## config.mk

```make
export PLATFORM = ihp-sg13g2
export DESIGN_NAME = axi_stream_2_ppfifo
export DESIGN_NICKNAME = d
export VERILOG_FILES = /design/src/rtl/axi_stream_2_ppfifo.sv
export SDC_FILE = /design/constraint.sdc
export NUM_CORES = 1
export LEC_CHECK = 0
export BUFFER_PORTS_ARGS = -buffer_cell sg13g2_buf_2
export CORE_MARGIN = 22
export CORE_UTILIZATION = 40
export CTS_CLUSTER_SIZE = 8
export DETAILED_ROUTE_END_ITERATION = 8
export PLACE_DENSITY = 0.69
export SYNTH_ARGS = -nofsm -noshare
export SYNTH_HDL_FRONTEND = slang
export SYNTH_SLANG_ARGS = --single-unit
```

## constraint.sdc

```tcl
create_clock -name clk -period 3.9 [get_ports clk]
set_input_delay 0.39 -clock clk [delete_from_list [all_inputs] [get_ports clk]]
set_output_delay 0.39 -clock clk [all_outputs]
set_load 0.05 [all_outputs]
```

## src/rtl/axi_stream_2_ppfifo.sv

```systemverilog
// axi_stream_2_ppfifo
//
// AXI Stream slave that fills the write side of a dual-buffer ping-pong FIFO.
// A free buffer is claimed and accepted beats are written into it. The buffer
// is released when it is full or when the packet ends on tlast. A packet that
// overflows one buffer carries on into the next claimed buffer.
//
// Optional feature macro: AXI_KEEP_ERROR_EN
//   When defined, every accepted beat whose tkeep is not all-ones is counted
//   in a 16-bit saturating counter. When undefined, tkeep is ignored.
//
// Ports:
//   clk              clock for the AXI Stream and PPFIFO write interfaces
//   rst              synchronous, active-high reset
//   i_axi_valid      AXI Stream tvalid
//   o_axi_ready      AXI Stream tready (combinational from registers only)
//   i_axi_data       AXI Stream tdata
//   i_axi_keep       AXI Stream tkeep (data is always written whole)
//   i_axi_last       AXI Stream tlast
//   i_ppfifo_rdy     per-buffer "empty and available" flags
//   o_ppfifo_act     per-buffer "claimed for writing" flags, one-hot or zero
//   i_ppfifo_size    buffer capacity in words
//   o_ppfifo_stb     write strobe, one word per high cycle
//   o_ppfifo_data    write data
//   o_keep_err_count count of beats with partial tkeep (AXI_KEEP_ERROR_EN only)
//   i_keep_err_clear clears o_keep_err_count (AXI_KEEP_ERROR_EN only)

module axi_stream_2_ppfifo #(
   parameter int unsigned DATA_WIDTH = 32,
   parameter int unsigned SIZE_WIDTH = 24
) (
   input  logic                    clk,
   input  logic                    rst,
   input  logic                    i_axi_valid,
   output logic                    o_axi_ready,
   input  logic [DATA_WIDTH-1:0]   i_axi_data,
   input  logic [DATA_WIDTH/8-1:0] i_axi_keep,
   input  logic                    i_axi_last,
   input  logic [1:0]              i_ppfifo_rdy,
   output logic [1:0]              o_ppfifo_act,
   input  logic [SIZE_WIDTH-1:0]   i_ppfifo_size,
   output logic                    o_ppfifo_stb,
`ifdef AXI_KEEP_ERROR_EN
   output logic [15:0]             o_keep_err_count,
   input  logic                    i_keep_err_clear,
`endif
   output logic [DATA_WIDTH-1:0]   o_ppfifo_data
);

   typedef enum logic [1:0] {
      StIdle    = 2'd0,
      StWrite   = 2'd1,
      StRelease = 2'd2
   } state_e;

   state_e                state;
   logic [SIZE_WIDTH-1:0] r_count;
   logic [SIZE_WIDTH-1:0] r_size;
   logic [SIZE_WIDTH-1:0] count_inc;
   logic                  handshake;

   // Ready depends only on registered state so it never loops back through tvalid.
   assign o_axi_ready = (state == StWrite) && (r_count < r_size);
   assign handshake   = i_axi_valid && o_axi_ready;
   assign count_inc   = r_count + 1'b1;

   always_ff @(posedge clk) begin
      if (rst) begin
         state         <= StIdle;
         o_ppfifo_act  <= 2'b00;
         o_ppfifo_stb  <= 1'b0;
         o_ppfifo_data <= '0;
         r_count       <= '0;
         r_size        <= '0;
      end else begin
         o_ppfifo_stb <= 1'b0;
         unique case (state)
            StIdle: begin
               // act must read zero before a new claim, giving the PPFIFO a cycle
               // to update rdy after a release.
               if ((o_ppfifo_act == 2'b00) && (i_ppfifo_rdy != 2'b00)) begin
                  o_ppfifo_act <= i_ppfifo_rdy[0] ? 2'b01 : 2'b10;
                  r_count      <= '0;
                  r_size       <= i_ppfifo_size;
                  state        <= StWrite;
               end
            end
            StWrite: begin
               if (!(r_count < r_size)) begin
                  // Zero-size buffer: hand it back without writing.
                  state <= StRelease;
               end else if (handshake) begin
                  o_ppfifo_stb  <= 1'b1;
                  o_ppfifo_data <= i_axi_data;
                  r_count       <= count_inc;
                  if (i_axi_last || (count_inc == r_size)) begin
                     state <= StRelease;
                  end
               end
            end
            StRelease: begin
               o_ppfifo_act <= 2'b00;
               state        <= StIdle;
            end
            default: begin
               state <= StIdle;
            end
         endcase
      end
   end

`ifdef AXI_KEEP_ERROR_EN
   always_ff @(posedge clk) begin
      if (rst || i_keep_err_clear) begin
         o_keep_err_count <= 16'h0000;
      end else if (handshake && !(&i_axi_keep) && (o_keep_err_count != 16'hFFFF)) begin
         o_keep_err_count <= o_keep_err_count + 16'h0001;
      end
   end
`else
   logic unused_keep;
   assign unused_keep = ^i_axi_keep;
`endif

endmodule

```

==> results.md, run 1 <==
- Data on the critical path is required at its endpoint by 4070 ps.
- The clock reaches the later pin of the worst-skew pair after 300 ps.
- The clock period minus worst slack is 2540 ps.
- In the final layout, the multi-input gates occupy 4950 um^2.
- Once placement completed, the tool counted placed cells totaling 852.
- The number of fill cells in the layout is 1,497.
- The run finished, with violations left.
- In the final design database the tool counted 937 nets.
- The worst setup path is launched from a register.
- The wire length of the first global-routing pass is 33,000 um.
- The post-synthesis instance area is 10,000 um^2.
- The setup total negative slack is 0 ps.
- The number of instances resized during post-cts repair is 0.
- After synthesis, the mean cell area works out to 14.7 um^2.
- The library cell appearing most often on the critical path is sg13g2_buf_1.
- The routed layout has 5,112 vias.
- In this run the static leakage power is 835 nW.
- In the routed design, unresolved DRC markers number 0.
- The most common library cell in the layout ignoring fill and taps is sg13g2_buf_2.
- The count of nets left with antenna violations once routing finished came out at 0.
- After detailed routing, the total wire length is 21,100 um.
- The finished layout holds 880 standard cells, fillers aside.
- The H-tree was split into 4 levels.
- Static timing analysis puts the maximum clock frequency at 394 MHz.
- In this run the critical register-to-register path is launched from r_count[15].
- For this run the aggregate overflow at the end of global routing stands at 0.
- The share of layout cells above drive strength 1 is 13.5%.
- The headroom to the max-slew limit is 82.3%.
- The width of the die is 202 um.
- The path class of the tightest hold or removal check is input pin to register.
- The count of yosys warnings during synthesis is 1.
- The critical path startpoint is r_count[15].
- The switching part of the total is 28.5%.
- Synthesis inferred 85 register bits.
- TritonCTS built the clock tree.
- The TritonCTS buffer count is 17.
- In the layout the commonest cells are 97 x sg13g2_buf_2, 85 x sg13g2_dfrbpq_1, 85 x sg13g2_tiehi.
- The number of instances in the synthesized netlist is 683.
- Clock-pin slew was measured on the worst setup and hold paths at 30 ps.
- The start point of the worst hold path is i_ppfifo_size[21].
- The power per unit of standard cell area is 260 nW/um^2.
- The die covers 41,000 um^2.
- The maximum number of pins on one net before global-route repair is 17.
- The synthesis-to-layout area growth is 19.3%.
- After clock tree synthesis, the flow added hold-fix buffers numbering 0.
- The region available for standard cell placement spans 24,500 um^2.
- Summing all flip-flop and latch instances after layout gives 4160 um^2.
- Setup slack on the critical path of the routed design comes to 1360 ps.
- The slack of the worst reg-to-reg path is 1360 ps.
- The number of antenna violations at the first check in global routing came to 0.
- VDD sags by at most 6.27 mV.
- The delay contributed by the slowest stage of the critical path is 380 ps.
- The leading area contributor after synthesis is sg13g2_dfrbpq_1.
- The total setup violations reported at the end of the flow is 0.
- The slowest stage of the critical path is the sg13g2_a21oi_1 cell.
- The vertical die dimension is 202 um.
- The top-level I/O count is 102.
- The count of buffers added on input and output ports is 97.
- After detailed routing, the average wire length per cell comes to 24.0 um.
- The worst-case setup slack after placement is 1370 ps.
- Setup repair after global routing left no endpoint under its margin.
- The number of sinks driven by the clock tree is 85.
- In this run the worst path has a maximum fanout of 8.
- The ratio of final minimum period to clock period is 65.1%.
- Sequential elements use 41.4% of the synthesized area.
- The worst clock skew is 12.7 ps.
- Detailed placement finished with a half-perimeter wire length of 16,900 um.
- After clock tree synthesis, the setup repair step added 0 buffers.
- The number of global-route vias before repair is 5,320.
- The worst setup path is captured at a register.
- The count of routing violations after the opening detailed-route iteration is 230.
- For the worst setup path, the data arrival time is 2710 ps.
- The cell internal power dissipation is 2.23 mW.
- The tap cell count is 0.
- For this design the total switching power over the nets is 0.889 mW.
- The max-slew violation count is 0.
- The placer congestion estimate is 0.559.
- The number of hold violations in the final report is 0.
- The critical path goes through nor2b_1 -> o21ai_1 -> nor4_1 -> and2_1 -> nand4_1 -> a21oi_1 -> buf_1 -> buf_1 -> buf_1 -> buf_1 -> o21ai_1 -> a21oi_1.
- The maximum root-to-sink buffer count is 2.
- The number of antenna cells inserted is 0.
- The unique cell type count in the Yosys netlist is 33.
- The checks that failed: fanout limit.
- For the pin with the worst max-slew slack, the measured transition is 444 ps.
- The total track usage is 6.87%.
- The share of power burned in the clock network is 29.3%.
- In this run the biggest area consumer among cell types represents 41.4% of the synthesized area.
- The first-pass iteration count of the detailed router is 5.
- Once layout is complete, the utilization of the core stands at 48.8%.
- The number of max-fanout violations in the final report is 1.
- For this configuration, the core starts out at a cell density of 40.9%.
- Per report_power, the combinational group accounts for 25.3% of the total.
- The class of the most critical setup path is register to register.
- Across the run, the number of max-cap violations was 0.
- The share of power burned in registers is 45.5%.
- CTS placed an instance of sg13g2_buf_8 at the clock tree root.
- The floorplan has 41 rows.
- Ranked by total cell area, the synthesized netlist is headed by sg13g2_dfrbpq_1 41%, sg13g2_a21oi_1 6.8%, sg13g2_o21ai_1 4.8%.
- In the routed layout, each cell is associated on average with a via count of 5.81.
-- power by group through the flow --
stage | sequential [mW] | clock [mW] | combinational [mW]
2_1_floorplan | 1.50 | 0 | 0.494
3_3_place_gp | 1.42 | 0 | 0.784
3_5_place_dp | 1.43 | 0 | 0.788
4_1_cts | 1.42 | 0.932 | 0.791
5_1_grt | 1.43 | 0.969 | 0.872
6_report | 1.42 | 0.912 | 0.787
-- cell type report --
type | count | area share, %
Clock buffer | 17 | 6.25
Clock inverter | 11 | 0.499
Inverter | 22 | 1.04
Multi-Input combinational cell | 502 | 41.3
Sequential cell | 85 | 34.7
Tie cell | 85 | 5.15
Timing Repair Buffer | 158 | 11.0
-- critical path: cells and delay by family, from the launching register on --
| family | cells | cell delay, ps |
|---|---|---|
| compound gates | 4 | 660 |
| buf+inv | 4 | 810 |
| flops | 1 | 230 |
| simple gates | 4 | 710 |
-- synthesized netlist by cell type (all sizes together) --
master  count
dfrbpq     85
a21oi      75
buf        73
nand2      63
o21ai      53
nand3      50
nor2       50
nand2b     27
nand4      23
inv        22
mux2       21
nor3       21
and2       20
nor2b      20
a221oi     14
xnor2      11
nor4       10
and4        9
xor2        9
and3        6
or4         6
nand3b      5
a22oi       3
or2         3
a21o        2
or3         1
tiehi       1
-- per-layer routing --
metal / track usage [%] / vias up / routed length [um]
Metal1: - / 2729 / -
Metal2: 15.9 / 2300 / 10400
Metal3: 12.0 / 83 / 10200
Metal4: 0 / 0 / 516
Metal5: 0 / - / 0
-- worst paths after layout --
| kind | end | depth (start not counted) |
|---|---|---|
| hold / removal | r_size[21] | 3 |
| setup reg to reg | o_ppfifo_data[25] | 12 |
| setup / recovery | o_ppfifo_data[25] | 12 |
| hold reg to reg | o_ppfifo_data[6] | 2 |
-- registers in the layout, indices dropped and copies added, names as in the netlist --
name           flops
r_size            24
state              2
o_ppfifo_stb       1
o_ppfifo_act       2
r_count           24
o_ppfifo_data     32
-- metrics by stage --
step / power, mW / hold slack [ps] / area (um^2)
2_1_floorplan: 2.00 / 283 / 10700
3_5_place_dp: 2.22 / 300 / 11200
6_report: 3.12 / 259 / 12000
4_1_cts: 3.14 / 244 / 12000
3_3_place_gp: 2.21 / 295 / 11200
5_1_grt: 3.27 / 224 / 12000
-- cell families (layout without fill, tap and decap cells) --
logic type      Yosys count  count (layout)  share of synthesized area (%)
compound gates          147             147                           14.2
buf+inv                  95             208                           9.21
simple gates            314             314                           28.4
mux                      21              21                           3.79
flops                    85              85                           41.4
other cells               1              85                         0.0722
xor+xnor                 20              20                           2.89
Power figures use the tool's default switching activity.
==> run 2, diff against run 1 <==
--- a/config.mk
+++ b/config.mk
@@ -5,12 +5,13 @@
 export SDC_FILE = /design/constraint.sdc
 export NUM_CORES = 1
 export LEC_CHECK = 0
+export ABC_AREA = 1
 export BUFFER_PORTS_ARGS = -buffer_cell sg13g2_buf_2
 export CORE_MARGIN = 22
 export CORE_UTILIZATION = 40
 export CTS_CLUSTER_SIZE = 8
 export DETAILED_ROUTE_END_ITERATION = 8
-export PLACE_DENSITY = 0.69
+export PLACE_DENSITY = 0.73
 export SYNTH_ARGS = -nofsm -noshare
 export SYNTH_HDL_FRONTEND = slang
 export SYNTH_SLANG_ARGS = --single-unit
==> constraint.sdc (replaced) <==
create_clock -name clk -period 2.2 [get_ports clk]
set_input_delay 0.22 -clock clk [delete_from_list [all_inputs] [get_ports clk]]
set_output_delay 0.22 -clock clk [all_outputs]
set_load 0.05 [all_outputs]
==> run 2 against run 1 <==
Net effect: the run still ends with fanout limit unresolved; non-clock buffer count shrank 10; power up 71%; register-to-register slack got worse by 1200 ps; critical endpoint is now state[1].
==> results.md, run 2 <==
- The final critical-path setup slack is 183 ps.
- The width of the die is 190 um.
- The worst register-to-register path begins at r_count[1].
- The CTS tree is built.
- The count of yosys warnings during synthesis is 1.
- The routed via count divided by cell count is 5.02.
- By count the netlist is led by 95 x sg13g2_inv_1, 85 x sg13g2_dfrbpq_1, 81 x sg13g2_a21oi_1, 81 x sg13g2_o21ai_1, 75 x sg13g2_nand2_1.
- The achievable clock frequency is 496 MHz.
- For this design, the CTS-stage hold fixing added 0 buffers.
- Leaving out fill and tap cells, the most frequent cells in the layout are 104 x sg13g2_inv_1, 104 x sg13g2_buf_2, 85 x sg13g2_dfrbpq_1, 85 x sg13g2_tiehi, 81 x sg13g2_o21ai_1.
- The clock latency on the worst-skew pair is 290 ps.
- The die footprint is 36,000 um^2.
- The detailed router finished its first iteration with 127 violations.
- The required time of the critical path is 2370 ps.
- Cells with a size suffix above 1 make up 18.1% of the layout.
- The number of fill cells in the layout is 1,227.
- Summed over all cells, the static leakage comes to 673 nW.
- The number of maximum-capacitance violations is 0.
- The number of hold violations in the final report is 0.
- The max-slew violation count is 0.
- The total wire length is 16,600 um.
- The clock passes through at most 2 buffers.
- The number of antenna-violating nets in the routed design is 0.
- In the detailed route, the total length drawn on Metal4 is 239 um.
- The fraction of synthesized cell area taken by the top area cell type is 49.0%.
- The worst hold path passes through 2 cells.
- The HPWL reported at the end of detailed placement is 13,500 um.
- After routing the design area is 11,000 um^2.
- The path with the worst hold slack has its endpoint at state[1].
- The flip-flop count of the largest register, all copies and words added is 32.
- The sequential element share of the synthesized area is 49.0%.
- In this run the most critical hold path is launched from rst.
- The headroom to the max-slew limit is 89.7%.
- The synthesis-to-layout area growth is 29.4%.
- Clock-pin slew was measured on the worst setup and hold paths at 30 ps.
- Dividing the final minimum period by the clock period gives 91.7%.
- The number of instances in the synthesized netlist is 606.
- The kind of launch point of the worst setup path is a register.
- Entering global routing, the biggest net connects 17 pins.
- Measured along the y axis, the die boundary spans 190 um.
- During placement, the flow inserted port buffers numbering 97.
- The number of antenna cells inserted is 0.
- The maximum level of the CTS H-tree is 4.
- The number of global-route vias before repair is 4,406.
- The final layout contains 895 nets.
- The number of placement rows is 38.
- The largest registers in the layout are o_ppfifo_data: 32 flops, r_count: 24 flops, r_size: 24 flops.
- The tree is rooted in a sg13g2_buf_8.
- The number of max-fanout violations in the final report is 1.
- The routed layout has 4,204 vias.
- The total setup violations reported at the end of the flow is 0.
- The top-level I/O count is 102.
- The synthesized design contains 85 register bits.
- The critical path arrival is 2190 ps.
- In this run, CTS created clock tree buffers numbering 17.
- The total global routing overflow is 0.
- The most numerous cell in the Yosys netlist is sg13g2_inv_1.
- A synthesized cell averages 14.0 um^2.
- The largest total area in the synthesized netlist belongs to sg13g2_dfrbpq_1.
- The initial utilization of the core area, before any placement, comes to 40.7%.
- The power per unit of standard cell area is 485 nW/um^2.
- Global routing used 6.41% of the available tracks.
- The clock period could shrink to 2020 ps.
- The number of sinks driven by the clock tree is 85.
- The number of remaining DRC errors is 0.
- The core utilization of the finished layout is 52.7%.
- The class of the most critical setup path is register to register.
- The post-synthesis instance area is 8500 um^2.
- The checks that failed: fanout limit.
- Once placement finished, the instance area stood at 10,100 um^2.
- The largest fanout on the critical path is 5.
- The detailed router put a total of 8400 um of wire on Metal2.
- The most used flip-flop cell after synthesis is sg13g2_dfrbpq_1.
- Counting distinct cell types in the post-synthesis netlist gives 24.
- The type of the worst min-delay path is input pin to register.
- STA classifies the critical path endpoint as a register.
- Measured in cells, the most critical reg-to-reg path has a length of 16.
- Routability-driven placement finished with a final weighted congestion of 0.565.
- On the final layout, the worst clock skew is 5.77 ps.
- The routed design uses 7970 um of Metal3 wire.
- The flow ran to the end, but the final reports show violations.
- The destination of the worst register-to-register timing path is state[1].
- The first global-routing pass estimated 26,500 um of wire.
- The average detailed-routed wire length per instance is 19.8 um.
- o_ppfifo_data holds more flip-flops than any other register.
- The tap cell count is 0.
- The first-pass iteration count of the detailed router is 4.
- At the placement stage, the worst setup path has a slack of 119 ps.
- Ranked by total cell area, the synthesized netlist is headed by sg13g2_dfrbpq_1 49%, sg13g2_a21oi_1 8.6%, sg13g2_o21ai_1 8.6%.
- Setup repair after global routing left no endpoint under its margin.
- In the final timing run, aggregate negative setup slack is 0 ps.
- Across all register-to-register paths, the minimum setup slack is 180 ps.
- The number of antenna violations at the first check in global routing was 0.
- The worst-case IR drop observed on VDD is 13.5 mV.
- The core region area is 20,900 um^2.
- For the pin with the worst max-slew slack, the measured transition is 257 ps.
run 2: changes by cell type after synthesis, moves of 13 or more:
cell	change
sg13g2_buf_2	-16
sg13g2_inv_1	+74
sg13g2_nand2_2	+14
sg13g2_buf_1	-13
sg13g2_nand2b_1	-20
sg13g2_nor2b_1	-16
sg13g2_and2_1	-18
sg13g2_a221oi_1	-14
sg13g2_nand3_1	-35
sg13g2_nand4_1	-16
sg13g2_mux2_1	-21
sg13g2_o21ai_1	+28
run 2: cell type report:
class | count | area, um^2 | area share, %
Sequential cell | 85 | 4160 | 37.9
Multi-Input combinational cell | 397 | 3610 | 32.8
Timing Repair Buffer | 148 | 1280 | 11.6
Clock buffer | 17 | 749 | 6.81
Tie cell | 85 | 617 | 5.61
Inverter | 95 | 521 | 4.73
Clock inverter | 11 | 59.9 | 0.544
run 2: timing repair:
item	CTS	global route
gates resized for setup	0	13
setup endpoints to repair	0	47
setup buffers	0	5
run 2: cells by family after synthesis:
kind of cell	count (synthesis)	share of synthesized area (%)
buffers and inverters	123	8.66
other	1	0.0853
AOI/OAI and AO/OA	170	18.3
xor gates and xnor gates	25	4.27
DFF	85	49.0
and+or+nand+nor	202	19.7
run 2: where the power goes:
part / internal (mW) / switching, mW
Combinational: 0.397 / 0.766
Sequential: 2.45 / 0.112
Clock: 1.10 / 0.508
Total: 3.95 / 1.39
run 2: critical path: stages, from the launching register on:
cell             delay [ps]
sg13g2_dfrbpq_1         230
sg13g2_nand3_1          130
sg13g2_nor3_2           120
sg13g2_nand4_1          210
sg13g2_nor3_2           190
sg13g2_nand4_1          120
sg13g2_buf_1            140
sg13g2_nor2_1           130
sg13g2_xnor2_1          140
sg13g2_xnor2_1          100
sg13g2_nor2_1            90
sg13g2_nand2_2           80
sg13g2_nand2_2           40
sg13g2_nand2_2           50
sg13g2_nand2_2           50
sg13g2_nand2_2           50
sg13g2_nor2_2            50
run 2: through the flow:
step | cells | total power [mW] | hold slack (ps)
floorplan | 690 | 3.38 | 273
global placement | 805 | 3.71 | 276
detailed placement | 805 | 3.72 | 280
CTS | 833 | 5.36 | 100
global route | 838 | 5.60 | 106
finish | 838 | 5.33 | 110
run 2: worst max-delay path by stage:
stage	start	cells past startpoint	endpoint
floorplan	r_count[0]	21	r_count[17]
global placement	r_count[0]	20	o_ppfifo_data[12]
detailed placement	r_count[0]	20	o_ppfifo_data[13]
CTS	r_count[0]	20	o_ppfifo_data[13]
global route	r_count[0]	20	r_count[13]
finish	r_count[1]	16	state[1]
run 2: per-layer routing:
layer | vias up | share of wire [%] | track usage, %
Metal2 | 1758 | 51 | 14.8
Metal5 | - | 0 | 0
Metal1 | 2391 | - | -
Metal4 | 0 | 1.4 | 0
Metal3 | 55 | 48 | 11.2
==> run 3, diff against run 2 <==
--- a/config.mk
+++ b/config.mk
@@ -11,6 +11,7 @@
 export CORE_UTILIZATION = 40
 export CTS_CLUSTER_SIZE = 8
 export DETAILED_ROUTE_END_ITERATION = 8
+export MAX_ROUTING_LAYER = Metal4
 export PLACE_DENSITY = 0.73
 export SYNTH_ARGS = -nofsm -noshare
 export SYNTH_HDL_FRONTEND = slang
==> run 3 against run 2 <==
Net effect: clock-buffer cell count unchanged; wire length decreased by 0.36%; the run still ends with fanout limit unresolved; non-clock buffer count unchanged; critical path depth unchanged; global-route usage increased by 2.5 points; highest routed layer unchanged; power about the same; sequential power about the same; clock power about the same; sequential cell count unchanged.
==> results.md, run 3 (same netlist as run 2, synthesis figures left out) <==
- The flow ran to the end, but the final reports show violations.
- The checks that failed: fanout limit.
- The first global-routing pass estimated 26,600 um of wire.
- The class of the most critical setup path is register to register.
- For this run, the share of the core covered by cells in the final layout is 52.7%.
- The pin slew with the least headroom to its limit is 250 ps.
- Max-cap violations in this run came to 0.
- After routing the design area is 11,000 um^2.
- The register bank with the most flops is o_ppfifo_data.
- The number of antenna-violating nets in the routed design is 0.
- Entering global routing, the biggest net connects 17 pins.
- The number of antenna violations at the first check in global routing was 0.
- The flip-flop count of the largest register, all copies and words added is 32.
- In the final layout, the share of cells above drive strength 1 is 18.1%.
- The headroom to the max-slew limit is 90.0%.
- Using the TritonRoute via totals, the vias-per-cell ratio works out to 5.05.
- Across every metal layer, demand over resource in global routing totals 8.91%.
- The die covers 36,000 um^2.
- The design draws 5.33 mW.
- After layout, the worst setup slack is 196 ps.
- The count of routing violations after the opening detailed-route iteration is 135.
- The ratio of final minimum period to clock period is 91.1%.
- The clock-pin slew on the worst setup and hold paths is 30 ps.
- The initial cell density of the core is 40.7%.
- Across the VDD grid, the largest voltage drop is 13.5 mV.
- Clock skew on the completed layout was measured at 4.82 ps.
- Summed over all cells, the static leakage comes to 673 nW.
- The HPWL reported at the end of detailed placement is 13,500 um.
- OpenSTA, run right after detailed placement, puts the worst setup slack at 119 ps.
- Counting every sink on the clock net gives 85.
- The total wire length is 16,500 um.
- The maximum root-to-sink buffer count is 2.
- The first detailed-routing pass took 4 iterations.
- The critical path arrival is 2180 ps.
- The number of global-route vias before repair is 4,434.
- The power per unit of standard cell area is 485 nW/um^2.
- In this run the cell area measured after placement is 10,100 um^2.
- The total setup violations reported at the end of the flow is 0.
- The tap cell count is 0.
- In this run the vertical extent of the chip is 190 um.
- The number of max-fanout violations in the final report is 1.
- The number of hold violations in the final report is 0.
- 0 antenna diodes ended up in the layout.
- The top cell types in the final layout, fill and taps aside, are 104 x sg13g2_inv_1, 104 x sg13g2_buf_2, 85 x sg13g2_dfrbpq_1, 85 x sg13g2_tiehi, 81 x sg13g2_o21ai_1.
- The net count of the finished layout is 895.
- The tightest min-delay check is of the input pin to register type.
- The later pin in the worst-skew pair is clocked with a latency of 290 ps.
- The total global routing overflow is 0.
- The clock period minus worst slack is 2000 ps.
- Setup repair after global routing left no endpoint under its margin.
- At the worst endpoint, the required time is 2370 ps.
- Measured along the x axis, the die boundary spans 190 um.
- For the final routed database, the setup TNS stands at 0 ps.
- The tree is rooted in a sg13g2_buf_8.
- The H-tree generated during clock tree synthesis spans 4 levels.
- In this run the tool buffered the top-level ports with 97 buffer cells.
- The synthesis-to-layout area growth is 29.4%.
- The placer congestion estimate is 0.707.
- The achievable clock frequency is 499 MHz.
- TritonCTS created 17 clock buffers.
- The core region area is 20,900 um^2.
- Along the worst path, the maximum fanout reaches 5.
- 102 I/O pins were placed.
- The max-slew violation count is 0.
- Dividing the detail-routed wire length by the instance count gives 19.7 um.
- The worst setup path is launched from a register.
- The number of remaining DRC errors is 0.
- In the final layout, the registers with the most flip-flops are o_ppfifo_data: 32 flops, r_count: 24 flops, r_size: 24 flops.
- The critical path capture point type is a register.
- TritonCTS built the clock tree.
- The routed via count is 4,230.
- Row generation in the floorplan step produced 38 rows.
## run 3: cell counts in the layout (fill, tap and decap cells not counted)
No cell type changed its count.
## run 3: area by class of cell
type | count | area [um^2]
Sequential cell | 85 | 4160
Inverter | 95 | 521
Clock buffer | 17 | 749
Clock inverter | 11 | 59.9
Multi-Input combinational cell | 397 | 3610
Fill cell | 1227 | 9890
Tie cell | 85 | 617
Timing Repair Buffer | 148 | 1280
## run 3: final timing paths
check,from,end,slack [ps],cells after the start
hold reg to reg,o_ppfifo_data[14],o_ppfifo_data[14],280,2
setup reg to reg,r_count[1],state[1],200,16
setup / recovery,r_count[1],state[1],200,16
hold / removal,rst,state[1],110,2
## run 3: layer usage
metal	global-route usage [%]	up-vias	routed length, um	share of wire, %
Metal2	14.9	1778	8370	51
Metal3	11.1	57	7930	48
Metal4	0	0	241	1.5
Metal5	-	-	0	0
Metal1	-	2395	-	-
## run 3: what timing repair did
item	CTS	global route
endpoints found under the setup margin	0	47
hold buffers	0	0
setup buffers	0	5
resized for setup	0	13
## run 3: per-stage QoR
step / instances / hold WS (ps)
3_5_place_dp: 805 / 280
5_1_grt: 838 / 106
3_3_place_gp: 805 / 276
4_1_cts: 833 / 100
6_report: 838 / 110
2_1_floorplan: 690 / 273
## run 3: worst max-delay path, stage by stage (launching register included)
cell and delay (ps):
sg13g2_dfrbpq_1 230, sg13g2_nand3_1 130, sg13g2_nor3_2 120, sg13g2_nand4_1 210, sg13g2_nor3_2 180, sg13g2_nand4_1 110, sg13g2_buf_1 130, sg13g2_nor2_1 130
sg13g2_xnor2_1 140, sg13g2_xnor2_1 100, sg13g2_nor2_1 90, sg13g2_nand2_2 80, sg13g2_nand2_2 40, sg13g2_nand2_2 50, sg13g2_nand2_2 50, sg13g2_nand2_2 50
sg13g2_nor2_2 50
## run 3: power breakdown
group / internal, mW / switching, mW / total (mW)
Sequential: 2.45 / 0.112 / 2.56
Combinational: 0.397 / 0.766 / 1.16
Clock: 1.10 / 0.509 / 1.61
